**src/rtl/matmul_pkg.sv**
```systemverilog
// rtl/matmul_pkg.sv - shared state encoding, dimension record and default widths for the matmul sequencer
package matmul_pkg;

   localparam int DIM_W_DEF     = 4;
   localparam int DATA_W_DEF    = 4;
   localparam int ACC_W_DEF     = 32;
   localparam int MAX_ELEMS_DEF = 8;

   typedef enum logic [2:0] {IDLE, CHECK, RUN, DRAIN, DONE, ERR} seq_state_t;

   typedef struct packed {
      logic [DIM_W_DEF-1:0] r1;
      logic [DIM_W_DEF-1:0] c1;
      logic [DIM_W_DEF-1:0] r2;
      logic [DIM_W_DEF-1:0] c2;
   } dims_t;

endpackage

```
**src/rtl/matmul_idx_counter.sv**
```systemverilog
// rtl/matmul_idx_counter.sv - nested i/j/k loop counter with terminal count and operand/result address generation
module matmul_idx_counter
   import matmul_pkg::*;
#(
   parameter int DIM_W  = DIM_W_DEF,
   parameter int ADDR_W = 3
) (
   input  logic              CLK,
   input  logic              RST,
   input  logic              clear,
   input  logic              advance,
   input  logic [DIM_W-1:0]  r1,
   input  logic [DIM_W-1:0]  c1,
   input  logic [DIM_W-1:0]  c2,
   output logic [ADDR_W-1:0] a_addr,
   output logic [ADDR_W-1:0] b_addr,
   output logic [ADDR_W-1:0] res_addr,
   output logic              first_k,
   output logic              last_k,
   output logic              last
);

   localparam int AW = ADDR_W + DIM_W;

   logic [DIM_W-1:0] i, j, k;
   logic             i_end, j_end;

   assign first_k = (k == '0);
   assign last_k  = (k == c1 - DIM_W'(1));
   assign j_end   = (j == c2 - DIM_W'(1));
   assign i_end   = (i == r1 - DIM_W'(1));
   assign last    = i_end && j_end && last_k;

   // Full-width products, truncated only at the port; valid dims keep them in range.
   assign a_addr   = ADDR_W'(AW'(i) * AW'(c1) + AW'(k));
   assign b_addr   = ADDR_W'(AW'(k) * AW'(c2) + AW'(j));
   assign res_addr = ADDR_W'(AW'(i) * AW'(c2) + AW'(j));

   always_ff @(posedge CLK) begin
      if (RST || clear) begin
         i <= '0;
         j <= '0;
         k <= '0;
      end else if (advance) begin
         if (last_k) begin
            k <= '0;
            if (j_end) begin
               j <= '0;
               i <= i_end ? '0 : i + DIM_W'(1);
            end else begin
               j <= j + DIM_W'(1);
            end
         end else begin
            k <= k + DIM_W'(1);
         end
      end
   end

endmodule

```
**src/rtl/matmul_sequencer.sv**
```systemverilog
// rtl/matmul_sequencer.sv - validates matrix dims, walks i/j/k, accumulates products and writes results
// Optional cycle_cnt output enabled by MATMUL_SEQ_CYCLE_CNT_EN.
module matmul_sequencer
   import matmul_pkg::*;
#(
   parameter int DIM_W     = DIM_W_DEF,
   parameter int DATA_W    = DATA_W_DEF,
   parameter int ACC_W     = ACC_W_DEF,
   parameter int MAX_ELEMS = MAX_ELEMS_DEF,
   parameter int ADDR_W    = 3
) (
   input  logic              CLK,
   input  logic              RST,
   input  logic              start,
   input  logic [DIM_W-1:0]  r1,
   input  logic [DIM_W-1:0]  c1,
   input  logic [DIM_W-1:0]  r2,
   input  logic [DIM_W-1:0]  c2,
   output logic [ADDR_W-1:0] a_addr,
   output logic [ADDR_W-1:0] b_addr,
   output logic              rd_en,
   input  logic [DATA_W-1:0] a_data,
   input  logic [DATA_W-1:0] b_data,
   output logic [ADDR_W-1:0] res_addr,
   output logic [ACC_W-1:0]  res_data,
   output logic              res_we,
   output logic              busy,
   output logic              done,
   output logic              err
`ifdef MATMUL_SEQ_CYCLE_CNT_EN
   ,
   output logic [15:0]       cycle_cnt
`endif
);

   localparam logic [2*DIM_W-1:0] MAX_SZ = (2*DIM_W)'(MAX_ELEMS);

   function automatic logic [2*DIM_W-1:0] dim_prod(input logic [DIM_W-1:0] x, input logic [DIM_W-1:0] y);
      return (2*DIM_W)'(x) * (2*DIM_W)'(y);
   endfunction

   seq_state_t        state;
   dims_t             d;
   logic [ADDR_W-1:0] issue_res_addr, ret_addr;
   logic              first_k, last_k, last_issue;
   logic              ret_valid, ret_first, ret_last;
   logic [ACC_W-1:0]  acc, prod, acc_next;
   logic              dims_bad;

   matmul_idx_counter #(.DIM_W(DIM_W), .ADDR_W(ADDR_W)) u_idx (
      .CLK      (CLK),
      .RST      (RST),
      .clear    (state == CHECK),
      .advance  (state == RUN),
      .r1       (d.r1),
      .c1       (d.c1),
      .c2       (d.c2),
      .a_addr   (a_addr),
      .b_addr   (b_addr),
      .res_addr (issue_res_addr),
      .first_k  (first_k),
      .last_k   (last_k),
      .last     (last_issue)
   );

   assign dims_bad = (d.r1 == '0) || (d.c1 == '0) || (d.r2 == '0) || (d.c2 == '0) ||
                     (d.c1 != d.r2) ||
                     (dim_prod(d.r1, d.c1) > MAX_SZ) ||
                     (dim_prod(d.r2, d.c2) > MAX_SZ) ||
                     (dim_prod(d.r1, d.c2) > MAX_SZ);

   assign prod     = ACC_W'(a_data) * ACC_W'(b_data);
   assign acc_next = ret_first ? prod : acc + prod;

   always_ff @(posedge CLK) begin
      if (RST) begin
         state     <= IDLE;
         d         <= '0;
         rd_en     <= 1'b0;
         res_we    <= 1'b0;
         res_data  <= '0;
         res_addr  <= '0;
         busy      <= 1'b0;
         done      <= 1'b0;
         err       <= 1'b0;
         acc       <= '0;
         ret_valid <= 1'b0;
         ret_first <= 1'b0;
         ret_last  <= 1'b0;
         ret_addr  <= '0;
`ifdef MATMUL_SEQ_CYCLE_CNT_EN
         cycle_cnt <= '0;
`endif
      end else begin
         res_we <= 1'b0;
         done   <= 1'b0;

         // Loop flags travel one cycle behind the issue so they line up with returned data.
         ret_valid <= rd_en;
         ret_first <= first_k;
         ret_last  <= last_k;
         ret_addr  <= issue_res_addr;

         if (ret_valid) begin
            acc <= acc_next;
            if (ret_last) begin
               res_we   <= 1'b1;
               res_data <= acc_next;
               res_addr <= ret_addr;
            end
         end

`ifdef MATMUL_SEQ_CYCLE_CNT_EN
         if (busy && cycle_cnt != 16'hFFFF)
            cycle_cnt <= cycle_cnt + 16'd1;
`endif

         case (state)
            IDLE: begin
               if (start) begin
                  d     <= {r1, c1, r2, c2};
                  err   <= 1'b0;
                  busy  <= 1'b1;
                  state <= CHECK;
`ifdef MATMUL_SEQ_CYCLE_CNT_EN
                  cycle_cnt <= '0;
`endif
               end
            end
            CHECK: begin
               if (dims_bad) begin
                  err   <= 1'b1;
                  busy  <= 1'b0;
                  state <= ERR;
               end else begin
                  rd_en <= 1'b1;
                  state <= RUN;
               end
            end
            RUN: begin
               if (last_issue) begin
                  rd_en <= 1'b0;
                  state <= DRAIN;
               end
            end
            DRAIN: begin
               // The final write is the one with no return still in flight behind it.
               if (res_we && !ret_valid) begin
                  done  <= 1'b1;
                  state <= DONE;
               end
            end
            DONE: begin
               busy  <= 1'b0;
               state <= IDLE;
            end
            ERR:     state <= IDLE;
            default: state <= IDLE;
         endcase
      end
   end

endmodule

```
**config.mk**
```make
export PLATFORM = asap7
export DESIGN_NAME = matmul_sequencer
export DESIGN_NICKNAME = d
export VERILOG_FILES = /design/src/rtl/matmul_pkg.sv /design/src/rtl/matmul_idx_counter.sv /design/src/rtl/matmul_sequencer.sv
export SDC_FILE = /design/constraint.sdc
export NUM_CORES = 1
export LEC_CHECK = 0
export BUFFER_PORTS_ARGS = -buffer_cell BUFx2_ASAP7_75t_R
export CELL_PAD_IN_SITES_DETAIL_PLACEMENT = 1
export CELL_PAD_IN_SITES_GLOBAL_PLACEMENT = 1
export CORE_MARGIN = 1
export CORE_UTILIZATION = 48
export CORNER = BC
export DETAILED_ROUTE_END_ITERATION = 7
export GPL_ROUTABILITY_DRIVEN = 0
export GPL_TIMING_DRIVEN = 0
export PLACE_DENSITY = 0.85
export SYNTH_ARGS = -nofsm -noshare
export SYNTH_HDL_FRONTEND = slang
export SYNTH_SLANG_ARGS = --single-unit
export TNS_END_PERCENT = 20
```
**constraint.sdc**
```tcl
# times in ps, capacitances in fF
create_clock -name CLK -period 622 [get_ports CLK]
set_input_delay 124.4 -clock CLK [delete_from_list [all_inputs] [get_ports CLK]]
set_output_delay 124.4 -clock CLK [all_outputs]
set_load 1 [all_outputs]
```
==> impl_metrics.env, run 1 <==
export IMPL_synth_nets=1022
export IMPL_finalCriticalPeriod_ps=563
export IMPL_via_count=8988
export IMPL_synth_top_cells_by_count="INVx1, DFFHQNx1, BUFx2"
export IMPL_switching_share_pct=31.7
export IMPL_crit_path_start_kind="input pin"
export IMPL_p_per_area_mw_per_mm2=4870
export IMPL_critPathTopFamily="adder cells"
export IMPL_ir_drop_v=0.00190
export IMPL_grt_usage_pct=10.4
export IMPL_drtIter0Drc=219
export IMPL_synth_seq_area_share_pct=26.9
export IMPL_root_buffer="BUFx4"
export IMPL_syn_inst=969
export IMPL_diodes=0
export IMPL_grt_pass1_wl_um=4310
export IMPL_ys_top_cells_by_area="DFFHQNx1, XNOR2x2, INVx1, FAx1, AND3x1"
export IMPL_io_pins=73
export IMPL_cp_max_fo=10
export IMPL_drcViolationCount=0
export IMPL_seqPwrFrac_pct=44.1
export IMPL_crit_top_cell="FAx1"
export IMPL_chipHeight_um=17.7
export IMPL_crit_path_cell_trace="BUFx2 > AND2x2 > XNOR2x2 > XNOR2x2 > FAx1 > INVx1 > FAx1 > FAx1 > INVx1 > FAx1 > FAx1 > INVx1 > OA211x2 > NOR3x1 > BUFx3 > OA211x2 > OA31x2"
export IMPL_drv_cap=0
export IMPL_arrival_ps=607
export IMPL_clock_skew_ps=4.98
export IMPL_nets=1102
export IMPL_grt_max_degree=21
export IMPL_yosysTopAreaCell="DFFHQNx1"
export IMPL_finalSetupViolCount=0
export IMPL_comb_power_share_pct=24.8
export IMPL_ctsHoldBuffers=0
export IMPL_p_int_mw=0.429
export IMPL_fin_hold_ws_ps=44.2
export IMPL_critical_path_max_stage_delay_ps=63
export IMPL_cts_setup_buffers=0
export IMPL_synth_area_per_cell_um2=0.122
export IMPL_numCtsBuffers=9
export IMPL_cts_buffer_depth=2
export IMPL_port_buffers=69
export IMPL_post_drt_via_cell_ratio=7.70
export IMPL_firstDrtPassIters=4
export IMPL_synth_ff_type="DFFHQNx1"
export IMPL_post_cts_resized=0
export IMPL_wl_um=2730
export IMPL_syn_cell_area_um2=118
export IMPL_rows=57
export IMPL_clk_latency_ps=54
export IMPL_cts_tree="built"
export IMPL_die_area_um2=313
export IMPL_cp_required_ps=665
export IMPL_finalPower_mw=0.628
export IMPL_clock_sinks=109
export IMPL_post_route_period_util_pct=90.6
export IMPL_grt_overflow=0
export IMPL_max_slew_margin_pct=62.5
export IMPL_p_clk_share_pct=31.0
export IMPL_worst_path_buf_inv=5
export IMPL_grt_pass1_vias=8540
export IMPL_critPathKind="in2reg"
export IMPL_yosysUniqueCellTypes=44
export IMPL_synth_top_area_share_pct=26.9
export IMPL_worst_pin_slew_ps=120
export IMPL_fill_cells=1725
export IMPL_cp_slowest_cell="FAx1"
export IMPL_start_util_pct=49.1
export IMPL_drt_wirelength_per_cell_um=2.34
export IMPL_slew_viol_final=0
export IMPL_synth_seq_cells=109
export IMPL_area_delta_synth_final_pct=9.30
export IMPL_clk_pin_slew_ps=28
export IMPL_rsz0062_at_grt="no"
export IMPL_dp_hpwl_um=2110
export IMPL_die_w_um=17.7
export IMPL_leakage_nw=88.3
export IMPL_layout_drive_gt1_share_pct=38.0
export IMPL_synth_most_common_cell="INVx1"
export IMPL_endpoint_kind="register"
export IMPL_coreArea_um2=240
export IMPL_hp_class="reg2reg"
export IMPL_tns_ps=0
export IMPL_status="complete, no violations"
export IMPL_yosys_warnings=1
export IMPL_cts_max_level=3
export IMPL_async_flop_share_pct=0
export IMPL_final_hold_violation_count=0
export IMPL_reg2reg_slack_ps=72
export IMPL_netSwitchingPower_mw=0.199
export IMPL_clock_fmax_mhz=1780
export IMPL_antenna_left=0
-- path summary, 6_finish.rpt --
path,startpoint,to,cells past startpoint
max,b_data[3],acc[16],17
min,res_data[26],res_data[26],2
max reg2reg,d[1],busy,21
min reg2reg,res_data[26],res_data[26],2
-- cell type report --
| cell class | count | area [um^2] | share of cell area [%] |
|---|---|---|---|
| Buffer | 68 | 5.19 | 4.02 |
| Timing Repair Buffer | 69 | 5.03 | 3.90 |
| Multi-Input combinational cell | 667 | 75.6 | 58.6 |
| Clock buffer | 11 | 1.79 | 1.39 |
| Inverter | 125 | 5.47 | 4.24 |
| Clock inverter | 5 | 0.831 | 0.644 |
| Sequential cell | 109 | 31.8 | 24.6 |
| Tap cell | 114 | 3.32 | 2.58 |
-- registers in the layout, summed over array words and instances (netlist names) --
register,count
ret_last,1
ret_first,1
ret_valid,1
busy,1
ret_addr,3
acc,32
err,1
state,3
u_idx.j,4
res_data,32
d,16
done,1
res_addr,3
rd_en,1
u_idx.k,4
u_idx.i,4
res_we,1
-- cells in the final DEF (no fill, tap or decap), types with 2 or more instances in the layout --
cell type  count
BUFx2        129
INVx1        125
BUFx3          5
OR3x1         50
AO22x1         4
OR2x2         30
XNOR2x2       52
MAJx2          9
NOR3x1         8
AOI22x1        2
BUFx4f         2
AND3x1        59
AND2x2        49
AOI211x1       7
DFFHQNx1     109
FAx1          26
NAND2x1       52
AO31x2         3
BUFx4          9
OR4x1         15
AO33x2         8
AO221x1        9
OAI22x1        7
OA21x2        26
BUFx24         2
AOI21x1        6
AO32x1        25
NOR2x1        54
AO21x1        44
OAI21x1       15
XOR2x2        19
OR5x1          4
INVx8          2
OA31x2         6
OA211x2       38
AND4x1        16
AND5x1        15
-- cells by family after synthesis --
group | after synthesis | share of synthesized area (%)
and+or+nand+nor | 356 | 27.9
adders and majority gates | 35 | 5.50
AOI/OAI and AO/OA | 204 | 20.9
DFF | 109 | 26.9
xor gates and xnor gates | 72 | 9.80
buffers and inverters | 193 | 9.03
-- per-stage QoR --
stage	instance area (um^2)	util (%)	std cells	setup slack, ps
after floorplan	118	-	969	58.0
after global placement	126	52.6	1152	7.95
after detailed placement	126	52.6	1152	2.38
after CTS	129	53.7	1168	61.7
after global routing	129	53.7	1168	48.6
final	129	53.7	1168	58.8
-- worst min-delay path, stage by stage (launching register included) --
cell and delay, ps:
DFFHQNx1 38, INVx1 6, AO32x1 14
-- per-layer routing --
metal  vias to the layer above  wire length [um]  global-route usage, %  part of all wire [%]
M6                           0                 0                      0                     0
M3                         435              1410                   22.4                    51
M1                        3440                 -                      -                     -
M2                        5048              1070                   24.0                    39
M5                           0                56                   2.07                   2.0
M4                          65               197                   1.87                   7.2
M7                           -                 0                      0                     0
-- power groups by stage --
stage          clock network, mW  logic, mW  registers [mW]
2_1_floorplan                  0      0.134           0.287
3_3_place_gp                   0      0.154           0.288
3_5_place_dp                   0      0.156           0.288
4_1_cts                    0.195      0.156           0.277
5_1_grt                    0.202      0.162           0.278
6_report                   0.195      0.156           0.277
No activity file was read; power rests on OpenSTA's default activity.
==> run 2: changes to the inputs <==
--- a/config.mk
+++ b/config.mk
@@ -6,7 +6,7 @@
 export NUM_CORES = 1
 export LEC_CHECK = 0
 export BUFFER_PORTS_ARGS = -buffer_cell BUFx2_ASAP7_75t_R
-export CELL_PAD_IN_SITES_DETAIL_PLACEMENT = 1
+export CELL_PAD_IN_SITES_DETAIL_PLACEMENT = 0
 export CELL_PAD_IN_SITES_GLOBAL_PLACEMENT = 1
 export CORE_MARGIN = 1
 export CORE_UTILIZATION = 48
==> impl_metrics.env, run 2 (same netlist as run 1, synthesis figures left out) <==
export IMPL_grt_overflow=0
export IMPL_clock_sinks=109
export IMPL_ir_drop_v=0.00152
export IMPL_firstDrtPassIters=4
export IMPL_final_hold_violation_count=0
export IMPL_coreArea_um2=240
export IMPL_finalSetupViolCount=0
export IMPL_via_count=8851
export IMPL_wl_m2_um=1050
export IMPL_nets=1102
export IMPL_antenna_left=0
export IMPL_finalCriticalPeriod_ps=560
export IMPL_post_drt_via_cell_ratio=7.58
export IMPL_layout_drive_gt1_share_pct=38.0
export IMPL_drcViolationCount=0
export IMPL_status="complete, no violations"
export IMPL_arrival_ps=603
export IMPL_drt_wirelength_per_cell_um=2.21
export IMPL_r2r_cells=21
export IMPL_cts_setup_buffers=0
export IMPL_post_route_period_util_pct=90.0
export IMPL_cts_max_level=3
export IMPL_dp_hpwl_um=1980
export IMPL_leakage_nw=88.0
export IMPL_clk_pin_slew_ps=25
export IMPL_fin_cells=1168
export IMPL_port_buffers=69
export IMPL_grt_max_degree=20
export IMPL_wl_um=2580
export IMPL_finalPower_mw=0.611
export IMPL_place_worst_setup_slack_ps=5.44
export IMPL_startpoint="b_data[3]"
export IMPL_grt_usage_pct=9.80
export IMPL_rows=57
export IMPL_hp_class="reg2reg"
export IMPL_endpoint_kind="register"
export IMPL_area_delta_synth_final_pct=9.25
export IMPL_cts_tree="built"
export IMPL_clock_fmax_mhz=1790
export IMPL_r2r_start="d[1]"
export IMPL_min_delay_path_depth=2
export IMPL_tns_ps=0
export IMPL_drtIter0Drc=129
export IMPL_slew_viol_final=0
export IMPL_place_inst=1152
export IMPL_die_area_um2=313
export IMPL_root_buffer="BUFx4"
export IMPL_ctsHoldBuffers=0
export IMPL_cts_buffer_depth=2
export IMPL_chipHeight_um=17.7
export IMPL_die_w_um=17.7
export IMPL_grt_pass1_wl_um=4060
export IMPL_crit_path_start_kind="input pin"
export IMPL_max_slew_margin_pct=61.7
export IMPL_layout_commonest_cell="BUFx2"
export IMPL_worst_pin_slew_ps=123
export IMPL_route_m3_wl_um=1280
export IMPL_io_pins=73
export IMPL_start_util_pct=49.1
export IMPL_p_per_area_mw_per_mm2=4740
export IMPL_grt_pass1_vias=8081
export IMPL_diodes=0
export IMPL_critPathKind="in2reg"
export IMPL_drv_cap=0
export IMPL_rsz0062_at_grt="no"
export IMPL_numCtsBuffers=9
export IMPL_reg_top3="acc (32), res_data (32), d (16)"
export IMPL_post_cts_resized=0
export IMPL_clk_latency_ps=53
export IMPL_wl_m4_um=198
export IMPL_clock_skew_ps=5.38
export IMPL_cp_required_ps=665
export IMPL_setup_slack_ps=62.1
export IMPL_final_cell_mix="BUFx2, INVx1, DFFHQNx1"
export IMPL_min_from="res_data[28]"
export IMPL_cp_max_fo=10
run 2: path summary, 6_finish.rpt:
check | slack, ps | end
setup / recovery | 62 | acc[16]
hold / removal | 44 | res_data[28]
setup reg to reg | 76 | busy
hold reg to reg | 44 | res_data[28]
run 2: cell type report:
| type | count | area (um^2) |
|---|---|---|
| clock buffer | 11 | 1.59 |
| inverter | 125 | 5.47 |
| clock inverter | 5 | 0.977 |
| sequential | 109 | 31.8 |
| fill | 1334 | 111 |
| timing repair buffer | 69 | 5.03 |
| buffer | 68 | 5.19 |
| tap | 114 | 3.32 |
| multi-input combinational | 667 | 75.6 |
run 2: critical path: stages:
cell and delay, ps:
BUFx2 18, AND2x2 17, XNOR2x2 24, XNOR2x2 22
FAx1 40, INVx1 16, FAx1 41, FAx1 63
INVx1 21, FAx1 28, FAx1 31, INVx1 11
OA211x2 31, NOR3x1 31, BUFx3 32, OA211x2 26
OA31x2 19
run 2: metal layers:
layer / vias to the layer above / global-route usage (%) / part of all wire, %
M7: - / 0 / 0
M6: 0 / 0 / 0
M5: 0 / 1.88 / 1.9
M4: 56 / 1.60 / 7.7
M3: 496 / 20.3 / 50
M2: 4858 / 23.6 / 41
M1: 3441 / - / -
run 2: power breakdown:
part | internal (mW) | switching (mW)
registers | 0.272 | 0.00553
logic | 0.0708 | 0.0839
clock network | 0.0751 | 0.104
total | 0.417 | 0.193
run 2: metrics by stage:
| stage | cell area [um^2] | utilization [%] | hold slack [ps] |
|---|---|---|---|
| floorplan | 118 | - | 40.1 |
| global placement | 126 | 52.6 | 43.2 |
| detailed placement | 126 | 52.6 | 43.5 |
| CTS | 129 | 53.7 | 44.3 |
| global route | 129 | 53.7 | 45.6 |
| finish | 129 | 53.7 | 44.1 |
